<file path="src/rtl/req_encode_pkg.sv">
// Shared types and defaults for the sequential 8-to-3 request encoder.
package req_encode_pkg;

    localparam int N_IN_DEF  = 8;
    localparam int IDX_W_DEF = 3;

    typedef enum logic {
        EMPTY = 1'b0,
        FULL  = 1'b1
    } state_t;

    typedef logic [IDX_W_DEF-1:0] idx_t;

endpackage

</file>
<file path="src/rtl/req_encode_8_3_prio.sv">
// Rotating priority encoder: first set bit of i_vec at or above i_base, wrapping modulo N_IN.
module prio_enc_8_3 #(
    parameter int N_IN  = 8,
    parameter int IDX_W = $clog2(N_IN)
) (
    input  logic [N_IN-1:0]  i_vec,
    input  logic [IDX_W-1:0] i_base,
    output logic [IDX_W-1:0] o_idx,
    output logic [N_IN-1:0]  o_onehot,
    output logic             o_any
);

    logic [IDX_W-1:0] w_cand;

    // Scan from the farthest offset down so the nearest set bit to i_base wins last.
    always_comb begin
        o_idx  = {IDX_W{1'b0}};
        o_any  = 1'b0;
        w_cand = {IDX_W{1'b0}};
        for (int k = N_IN - 1; k >= 0; k--) begin
            w_cand = i_base + IDX_W'(k);
            if (i_vec[w_cand]) begin
                o_idx = w_cand;
                o_any = 1'b1;
            end else begin
                o_idx = o_idx;
                o_any = o_any;
            end
        end
    end

    assign o_onehot = o_any ? (N_IN'(1) << o_idx) : {N_IN{1'b0}};

endmodule

</file>
<file path="src/rtl/req_encode_8_3.sv">
// Sequential 8-to-3 encoder: serialises a pending request set into indices over valid/ready.
// Optional round-robin selection is built when REQ_ENCODE_ROUND_ROBIN_EN is defined.
module req_encode_8_3
    import req_encode_pkg::*;
#(
    parameter  int N_IN  = N_IN_DEF,
    localparam int IDX_W = $clog2(N_IN)
) (
    input  logic             clk,
    input  logic             reset,
    input  logic [N_IN-1:0]  req_in,
    input  logic             en,
    output logic [IDX_W-1:0] idx_out,
    output logic             idx_valid,
    input  logic             idx_ready,
    output logic [N_IN-1:0]  pending,
    output logic             busy
);

    state_t           r_state;
    state_t           w_state_nxt;
    logic [N_IN-1:0]  r_pending;
    logic [N_IN-1:0]  w_pending_nxt;
    logic [N_IN-1:0]  w_sel_onehot;
    logic [N_IN-1:0]  w_enc_onehot;
    logic [IDX_W-1:0] r_idx;
    logic [IDX_W-1:0] w_enc_idx;
    logic [IDX_W-1:0] w_base;
    logic             w_enc_any;
    logic             w_load;
    logic             w_take;

`ifdef REQ_ENCODE_ROUND_ROBIN_EN
    logic [IDX_W-1:0] r_last;

    // Pointer to the most recently loaded index; search resumes just above it.
    always_ff @(posedge clk) begin
        if (reset) begin
            r_last <= IDX_W'(N_IN - 1);
        end else if (w_take) begin
            r_last <= w_enc_idx;
        end else begin
            r_last <= r_last;
        end
    end

    assign w_base = r_last + IDX_W'(1);
`else
    assign w_base = {IDX_W{1'b0}};
`endif

    prio_enc_8_3 #(
        .N_IN  (N_IN),
        .IDX_W (IDX_W)
    ) u_prio (
        .i_vec    (r_pending),
        .i_base   (w_base),
        .o_idx    (w_enc_idx),
        .o_onehot (w_enc_onehot),
        .o_any    (w_enc_any)
    );

    // The output slot can take a new index when empty or when the current one is accepted.
    assign w_load       = (r_state == EMPTY) | idx_ready;
    assign w_take       = w_load & w_enc_any;
    assign w_sel_onehot = w_take ? w_enc_onehot : {N_IN{1'b0}};

    // Next-state logic for the output slot.
    always_comb begin
        w_state_nxt = r_state;
        case (r_state)
            EMPTY: begin
                if (w_take) begin
                    w_state_nxt = FULL;
                end else begin
                    w_state_nxt = EMPTY;
                end
            end
            FULL: begin
                if (idx_ready && !w_enc_any) begin
                    w_state_nxt = EMPTY;
                end else begin
                    w_state_nxt = FULL;
                end
            end
            default: w_state_nxt = EMPTY;
        endcase
    end

    // New arrivals are OR-ed after clearing, so a bit re-armed while selected stays set.
    always_comb begin
        w_pending_nxt = r_pending & ~w_sel_onehot;
        if (en) begin
            w_pending_nxt = w_pending_nxt | req_in;
        end else begin
            w_pending_nxt = w_pending_nxt;
        end
    end

    // State, pending set and presented index registers.
    always_ff @(posedge clk) begin
        if (reset) begin
            r_state   <= EMPTY;
            r_pending <= {N_IN{1'b0}};
            r_idx     <= {IDX_W{1'b0}};
        end else begin
            r_state   <= w_state_nxt;
            r_pending <= w_pending_nxt;
            if (w_take) begin
                r_idx <= w_enc_idx;
            end else begin
                r_idx <= r_idx;
            end
        end
    end

    assign idx_out   = r_idx;
    assign idx_valid = (r_state == FULL);
    assign pending   = r_pending;
    assign busy      = idx_valid | (|r_pending);

endmodule

</file>
<file path="config.mk">
export PLATFORM = ihp-sg13g2
export DESIGN_NAME = req_encode_8_3
export DESIGN_NICKNAME = d
export VERILOG_FILES = /design/src/rtl/req_encode_pkg.sv /design/src/rtl/req_encode_8_3_prio.sv /design/src/rtl/req_encode_8_3.sv
export SDC_FILE = /design/constraint.sdc
export NUM_CORES = 1
export LEC_CHECK = 0
export BUFFER_PORTS_ARGS = -buffer_cell sg13g2_buf_2
export CORE_AREA = 18 18 81 84
export DETAILED_ROUTE_END_ITERATION = 10
export DIE_AREA = 0 0 99 102
export MAX_ROUTING_LAYER = Metal4
export PLACE_DENSITY = 0.52
export SLEW_MARGIN = 20
export SYNTH_ARGS = -nofsm -noshare
export SYNTH_HDL_FRONTEND = slang
export SYNTH_SLANG_ARGS = --single-unit
</file>
<file path="constraint.sdc">
create_clock -name clk -period 1.4 [get_ports clk]
set_input_delay 0.42 -clock clk [delete_from_list [all_inputs] [get_ports clk]]
set_output_delay 0.42 -clock clk [all_outputs]
set_load 0.01 [all_outputs]
</file>
==> out/metrics.cfg, run 1 <==
[layout]
final_nets=127
multiInputGateArea_sq_um=535
regArea_sq_um=588
drive_above_1_share_pct=28.3
n_fill_cell=275
fin_cells=113
syn_to_final_growth_pct=29.9
antenna_cells=0

[floorplanning]
die_h_microns=102
ios=25
core_sq_um=4010
rows=17
die_area_sq_um=10100
start_util_pct=28.9
die_w_microns=99
tap_cells=0

[setup_path]
slowest_stage=dfrbpq_1
reg2reg_depth=4
end_kind=output port
critical_path.startpoint_type=register
r2r_start=pending[3]
worstPathMaxFanout=7
cp.required_ps=980
cpLargestDelayFamily=simple AND/OR/NAND/NOR gates
r2r_slack_ps=390
r2r_end=pending[5]
path_class=reg2out
cp_cell_sequence=nor4_1, nand3b_1, buf_2
arrival_ps=880
cp.depth=3
worst-path-buf-inv=1
critPathMaxStageDelay_ps=250

[synthesis]
synthDominantCellAreaShare_pct=50.7
yosysTopAreaCell=dfrbpq_1
yosysUniqueCellTypes=24
ys.flop_type=dfrbpq_1
netlist_top_cells_count=dfrbpq_1 (12), a21oi_1 (9), nand2_1 (9)
yosys_warnings=1
synth_seq_cells=12
seq_area_frac_synth_pct=50.7
syn_area_sq_um=1160
yosys-top-cells-area=dfrbpq_1 (51%), a21oi_1 (7.0%), nand2_1 (5.6%), o21ai_1 (4.7%), nor2_1 (4.4%)
synth_cells=72
avgSynthCellArea_sq_um=16.1
yosys.cell_count.top_type=dfrbpq_1

[flow_run]
maxCapViolations=0

[power_and_ir_drop]
pwr-share-seq_pct=68.6
combPwrFrac_pct=16.8
p_int_uw=596
vdd_ir_drop_max_mv=3.83
leakagePower_nw=159
switchingPower_uw=149
p_per_area_nw_per_um2=495
p_sw_share_pct=20.0
clkPwrFrac_pct=14.6

[global_route]
grt_overflow=0
grt_start_max_net_pins=9
track_usage_pct=4.78
antenna_found_initial=0
grt_pass1_wl_mm=3.82
grt_pass1_vias=613

[placed_design]
place_inst=107
gp_congestion=0.585
io_buffer_count=24
dp_hpwl_mm=1.95
pre_cts_ws_ps=282

[sta]
worst_slack_ps=104
fin_crit_sh_pct=92.6
drv_fanout=0
finalHoldViolations=0
slew_headroom_pct=85.9
grt_setup_unrepaired=false
setup_viol=0
setup_tns_ps=0
fin_skew_ps=0.865
worst_slew_pin_slew_ps=354
final_max_slew_viol_count=0
fmax_ghz=0.772
min_period_ps=1300

[detailed_routing]
wirelength_mm=2.47
first_pass_iters=4
vias=628
drc_errors=0
drt-wirelength-per-cell_microns=21.8
vias_per_cell=5.56
dr.first_iter.drc_count=51
ant_nets=0

[clocking]
post_cts_resized=0
cts_tree=done
cts.clk_slew.worst_paths_ps=60
clock_sinks=12
cts_root_buffer=buf_2
clock_latency_ps=160
numCtsBuffers=3
clock_path_buffers=2
htreeDepth=1

[status]
status=finished, final reports clean

[min_path]
hold_depth=2
hold_class=reg2reg
min_from=idx_out[2]
worst_hold_path.endpoint=idx_out[2]

-- power groups by stage --
stage / sequential (mW) / clock, mW / combinational, mW
6_report: 0.511 / 0.108 / 0.125
5_1_grt: 0.513 / 0.126 / 0.141
4_1_cts: 0.510 / 0.117 / 0.121
3_5_place_dp: 0.520 / 0 / 0.121
3_3_place_gp: 0.520 / 0 / 0.121
2_1_floorplan: 0.520 / 0 / 0.0683
-- stage by stage --
step / utilization (%) / hold slack [ps] / cell area (sq um) / power, mW
after floorplan: - / 289 / 1240 / 0.589
after global placement: 36.3 / 287 / 1460 / 0.641
after detailed placement: 36.3 / 277 / 1460 / 0.641
after CTS: 37.0 / 297 / 1480 / 0.749
after global routing: 37.6 / 314 / 1510 / 0.780
final: 37.6 / 294 / 1510 / 0.745
-- metal layers --
layer / wire, microns / track usage [%] / part of all wire [%]
Metal3: 1130 / 5.39 / 46
Metal2: 1320 / 8.79 / 53
Metal5: 0 / - / 0
Metal4: 23 / 0 / 0.93
-- how the worst max path moves through the flow --
stage	to	startpoint
after detailed placement	busy	pending[0]
after CTS	busy	pending[0]
after floorplan	busy	pending[2]
after global routing	busy	pending[2]
final	busy	pending[4]
after global placement	busy	pending[0]
-- placed cells by master (no fill, tap or decap), types with 4 or more instances in the layout --
master    instances
inv_1             4
nand2_1           9
tiehi            12
buf_2            27
buf_1             4
dfrbpq_1         12
a21oi_1           9
nor2_1            7
o21ai_1           6
-- state kept, by name, indices dropped and copies added, names as in the netlist --
register   count
idx_out        3
pending        8
idx_valid      1
-- timing repair --
action / CTS / global route
endpoints found under the setup margin: 0 / 1
hold buffers: 0 / 0
setup buffers: 0 / 3
-- area by class of cell --
cell class,instances,area share [%]
clock buffer,3,1.81
inverter,4,1.45
multi-input combinational,54,35.5
sequential,12,39.0
tie,12,5.78
timing repair buffer,28,16.4
-- kinds of logic after synthesis --
| group | Yosys count | synth area share (%) |
|---|---|---|
| flops | 12 | 50.7 |
| buf+inv | 5 | 2.50 |
| simple gates | 32 | 26.6 |
| other cells | 1 | 0.626 |
| compound gates | 22 | 19.6 |
-- worst register-to-register path: cells and delay by family (launching register included) --
family,cells,stage delay (ps)
compound gates,3,590
buf+inv,1,50
flops,1,260
Power figures use the tool's default switching activity.
==> run 2: changes to the inputs <==
Settings changed: CORE_AREA 18 18 81 84 to default, CORE_UTILIZATION from default to 40, DIE_AREA 0 0 99 102 to default, PLACE_DENSITY 0.52 to 0.58, SYNTH_HIERARCHICAL from default to 1.
==> out/metrics.cfg, run 2 <==
[synthesis]
yosys-top-cells-area=dfrbpq_1 (18%), mux4_1 (13%), o21ai_1 (7.3%), a21oi_1 (6.4%), mux2_1 (6.1%)
yosys.cell_count.top_type=o21ai_1
yosysUniqueCellTypes=36
synth_seq_cells=12
syn_area_sq_um=3250
ys.flop_type=dfrbpq_1
synth_cells=237
avgSynthCellArea_sq_um=13.7
yosysTopAreaCell=dfrbpq_1
yosys_warnings=4
netlist_top_cells_count=o21ai_1 (26), a21oi_1 (23), nand2_1 (21)
seq_area_frac_synth_pct=18.1
synthDominantCellAreaShare_pct=18.1

[layout]
final_common_cell=buf_1
antenna_cells=0
final_nets=343
final_area_sq_um=4000
largest_reg_flops=8
syn_to_final_growth_pct=23.1
layout_common_cells=buf_1 (56), buf_2 (32), o21ai_1 (26), a21oi_1 (19), nand2_1 (18)
n_fill_cell=495
drive_above_1_share_pct=22.1

[sta]
worst_slack_ps=-224
worst_slew_pin_slew_ps=265
grt_setup_unrepaired=true
final_max_slew_viol_count=0
min_period_ps=1620
fmax_ghz=0.616
fin_crit_sh_pct=116
slew_headroom_pct=89.4
setup_tns_ps=-1840
setup_viol=10
drv_fanout=0
finalHoldViolations=0
fin_skew_ps=7.47

[clocking]
numCtsBuffers=3
htreeDepth=1
clock_latency_ps=180
cts.clk_slew.worst_paths_ps=50
cts_hold_buf=0
cts_tree=done
clock_sinks=12
cts_root_buffer=buf_4
clock_path_buffers=2

[placed_design]
io_buffer_count=24
dpl_cell_area_sq_um=3760
gp_congestion=0.644
pre_cts_ws_ps=-223
dp_hpwl_mm=5.90

[detailed_routing]
drc_errors=0
ant_nets=0
first_pass_iters=4
drt-wirelength-per-cell_microns=23.2
vias_per_cell=6.12
dr.first_iter.drc_count=110
vias=2019
wirelength_mm=7.65

[floorplanning]
ios=25
rows=23
die_h_microns=125
die_area_sq_um=15600
die_w_microns=125
core_sq_um=7800
start_util_pct=41.6
tap_cells=0

[power_and_ir_drop]
switchingPower_uw=475
total_power_mw=1.41
p_per_area_nw_per_um2=353
vdd_ir_drop_max_mv=4.99
clkPwrFrac_pct=11.7
p_sw_share_pct=33.7
p_int_uw=934
leakagePower_nw=251
combPwrFrac_pct=50.5
pwr-share-seq_pct=37.7

[setup_path]
r2r_start=pending[3]
r2r_slack_ps=-220
critical_path.startpoint_type=register
worstPathMaxFanout=5
cp.required_ps=1450
cp-startpoint=pending[3]
cp-endpoint=pending[2]
r2r_end=pending[2]
arrival_ps=1680
end_kind=register
path_class=reg2reg
reg2reg_depth=11

[status]
status=finished, violations left
failed_checks=negative setup slack

[global_route]
grt_overflow=0
grt_pass1_vias=2052
track_usage_pct=9.46
antenna_found_initial=0
grt_start_max_net_pins=29
grt_pass1_wl_mm=12.3

[min_path]
hold_class=reg2reg

[flow_run]
maxCapViolations=0

## run 2: cell count changes after synthesis, sizes merged, moves of 7 or more
cell	previous run	this run
buf	1	20
nor3	2	11
mux4	0	11
a21oi	10	23
o21ai	6	26
nand3	1	8
inv	4	14
mux2	0	11
nand2	9	22
## run 2: how the worst min path moves through the flow
stage,startpoint,endpoint,slack (ps),depth (start not counted)
global placement,idx_out[1],idx_out[1],300,2
floorplan,idx_out[0],idx_out[0],310,2
CTS,idx_out[2],idx_out[2],320,2
detailed placement,idx_out[2],idx_out[2],300,2
global route,idx_out[2],idx_out[2],330,2
finish,idx_out[2],idx_out[2],310,2
## run 2: power groups by stage
| stage | clock network, mW | logic [mW] | registers (mW) |
|---|---|---|---|
| final | 0.166 | 0.712 | 0.532 |
| after global routing | 0.183 | 0.781 | 0.534 |
| after CTS | 0.169 | 0.660 | 0.532 |
| after detailed placement | 0 | 0.620 | 0.539 |
| after global placement | 0 | 0.622 | 0.538 |
| after floorplan | 0 | 0.452 | 0.550 |
## run 2: cell type report
type | instances | area, sq um | area share, %
inverter | 14 | 90.7 | 2.27
timing repair buffer | 91 | 757 | 18.9
tie | 20 | 145 | 3.63
clock buffer | 4 | 50.8 | 1.27
multi-input combinational | 189 | 2350 | 58.9
sequential | 12 | 601 | 15.0
## run 2: repair_timing
action / 4_1_cts / 5_1_grt
pin swaps: 16 / 12
resized for setup: 9 / 15
endpoints found under the setup margin: 12 / 13
setup buffers: 6 / 4
hold endpoints to repair: 0 / 0
## run 2: logic make-up (layout without fill, tap and decap cells)
group                  Yosys count  in the layout  synth area share (%)
AND/OR/NAND/NOR                 99             99                  29.1
AO/OA/AOI/OAI                   64             64                  19.5
buffers and inverters           34            109                  12.0
multiplexers                    22             22                  19.1
flip-flops                      12             12                  18.1
XOR/XNOR                         4              4                  1.79
other                            2             20                 0.447
## run 2: metrics by stage
stage | utilization, % | hold slack (ps) | instances
6_report | 51.2 | 314 | 330
5_1_grt | 51.2 | 334 | 330
4_1_cts | 50.1 | 317 | 327
3_5_place_dp | 48.2 | 299 | 318
3_3_place_gp | 48.2 | 300 | 318
2_1_floorplan | - | 311 | 255
## run 2: critical path, cell delays in order, from the launching register on
cell and delay (ps):
dfrbpq_2 220, mux2_1 110, mux4_1 210, buf_1 90
nor2b_1 30, a221oi_1 150, or2_1 150, a21oi_2 110
nor4_2 140, nand2_1 100, o21ai_1 120, a21oi_1 80
## run 2: routing by layer
metal   GRT usage [%]  routed length (microns)  vias up
Metal1              -                        -     1046
Metal2           17.6                     4030      922
Metal3           10.5                     3410       51
Metal4              0                      212        0
Metal5              -                        0        -
==> run 3: changes to the inputs <==
Settings changed: ABC_AREA from default to 1, PLACE_DENSITY 0.58 to 0.59.
==> out/metrics.cfg, run 3 <==
[clocking]
cts_tree=done
clock_sinks=12
htreeDepth=1
cts_hold_buf=0
clock_latency_ps=170
numCtsBuffers=3
cts.clk_slew.worst_paths_ps=40
clock_path_buffers=2
cts_root_buffer=buf_4

[detailed_routing]
drt-wirelength-per-cell_microns=16.8
vias_per_cell=5.00
wirelength_mm=5.65
drc_errors=0
vias=1679
dr.first_iter.drc_count=85
first_pass_iters=4
ant_nets=0

[layout]
final_nets=350
n_fill_cell=374
drive_above_1_share_pct=31.8
syn_to_final_growth_pct=42.4
antenna_cells=0
largest_reg_flops=8
final_area_sq_um=3470
finish.utilization_pct=59.0
layout_common_cells=buf_1 (61), nand2_1 (47), nand2_2 (37), nand3_1 (25), buf_2 (25)
final_common_cell=buf_1

[status]
status=finished, violations left
failed_checks=negative setup slack

[sta]
fin_skew_ps=1.50
min_period_ps=1520
fin_crit_sh_pct=108
worst_slew_pin_slew_ps=139
drv_fanout=0
fmax_ghz=0.659
slew_headroom_pct=94.5
finalHoldViolations=0
grt_setup_unrepaired=true
setup_viol=9
final_max_slew_viol_count=0
worst_slack_ps=-116

[synthesis]
yosys-top-cells-area=dfrbpq_1 (24%), nand2_1 (20%), nand3_1 (9.3%), nand2_2 (7.1%), nor2_1 (5.7%)
ys.flop_type=dfrbpq_1
yosysTopAreaCell=dfrbpq_1
yosys.cell_count.top_type=nand2_1
synth_seq_cells=12
syn_area_sq_um=2440
yosys_warnings=4
avgSynthCellArea_sq_um=10.9
synthDominantCellAreaShare_pct=24.1
synth_cells=224
netlist_top_cells_count=nand2_1 (68), nand3_1 (25), nor2_1 (19)
yosysUniqueCellTypes=26
seq_area_frac_synth_pct=24.1

[global_route]
track_usage_pct=8.79
grt_overflow=0
grt_pass1_wl_mm=9.12
antenna_found_initial=0
grt_pass1_vias=1654
grt_start_max_net_pins=11

[setup_path]
cpLargestDelayFamily=simple AND/OR/NAND/NOR gates
critical_path.startpoint_type=register
cp.required_ps=1450
r2r_slack_ps=-120
worstPathMaxFanout=5
path_common_cell=nand2_2
arrival_ps=1570
path_class=reg2reg
slowest_stage=dfrbpq_1
end_kind=register
cp_cell_sequence=inv_2, nand2_2, nand2_2, nand2_2, nand3_1, nand2_2, nor2_2, nand2_1, nand2_1, nand2_2, nand2_2, nand2_2, nand2_2, nand2_2, nand2_2, buf_1, nor3_2, nand3_1, nand2_1, a21oi_1
worst-path-buf-inv=2
critPathMaxStageDelay_ps=190

[placed_design]
io_buffer_count=24
dpl_cell_area_sq_um=3100
dp_hpwl_mm=4.45
gp_congestion=0.646

[floorplanning]
tap_cells=0
die_area_sq_um=12800
start_util_pct=41.5
die_w_microns=113
die_h_microns=113
core_sq_um=5880
rows=20
ios=25

[min_path]
hold_class=reg2reg

[flow_run]
maxCapViolations=0

[power_and_ir_drop]
p_per_area_nw_per_um2=368
vdd_ir_drop_max_mv=4.31
leakagePower_nw=161
total_power_mw=1.28

run 3: worst reg2reg max path, delay by kind of cell, from the launching register on:
kind | cells | stage delay, ps
flops | 1 | 190
compound gates | 1 | 60
buf+inv | 2 | 130
simple gates | 17 | 1040
run 3: repair_timing:
action                     4_1_cts  5_1_grt
pin swaps                       13       34
resized for setup               13       30
setup endpoints to repair       11       12
cloned                           0        0
setup buffers                    8       11
run 3: final cells by class:
cell class                      instances  area (sq um)  area share, %
Timing Repair Buffer                   89           731           21.1
Multi-Input combinational cell        185          1780           51.3
Clock buffer                            3          43.5           1.26
Sequential cell                        12           591           17.1
Tie cell                               26           189           5.44
Inverter                               21           134           3.87
run 3: final timing paths:
path / cells after the start / end / start
worst max-delay path: 20 / pending[5] / pending[5]
worst min-delay path: 2 / idx_out[0] / idx_out[0]
worst min register to register: 2 / idx_out[0] / idx_out[0]
worst max register to register: 20 / pending[5] / pending[5]
run 3: cells by family (layout without fill, tap and decap cells):
family	Yosys count	count (layout)	share of synthesized area [%]
buf+inv	25	113	8.04
xor+xnor	6	6	3.57
flops	12	12	24.1
other cells	2	26	0.596
compound gates	16	16	5.96
simple gates	163	163	57.7
run 3: stage by stage:
stage               setup slack, ps  hold WS, ps  TNS (ps)  std cells
floorplan                      12.9          314         0        248
global placement              -87.4          298      -635        314
detailed placement             -120          301      -761        314
CTS                           -76.0          314      -393        325
global route                   -233          335     -2110        336
finish                         -116          313      -539        336
run 3: power breakdown:
part	total, mW	internal (mW)	switching, mW
Clock	0.150	0.0789	0.0713
Sequential	0.516	0.503	0.0122
Combinational	0.611	0.277	0.334
run 3: metal layers:
| layer | GRT usage, % | share of wire (%) | routed length, microns |
|---|---|---|---|
| Metal2 | 16.6 | 56 | 3170 |
| Metal3 | 9.53 | 42 | 2350 |
| Metal4 | 0 | 2.3 | 131 |
| Metal5 | - | 0 | 0 |
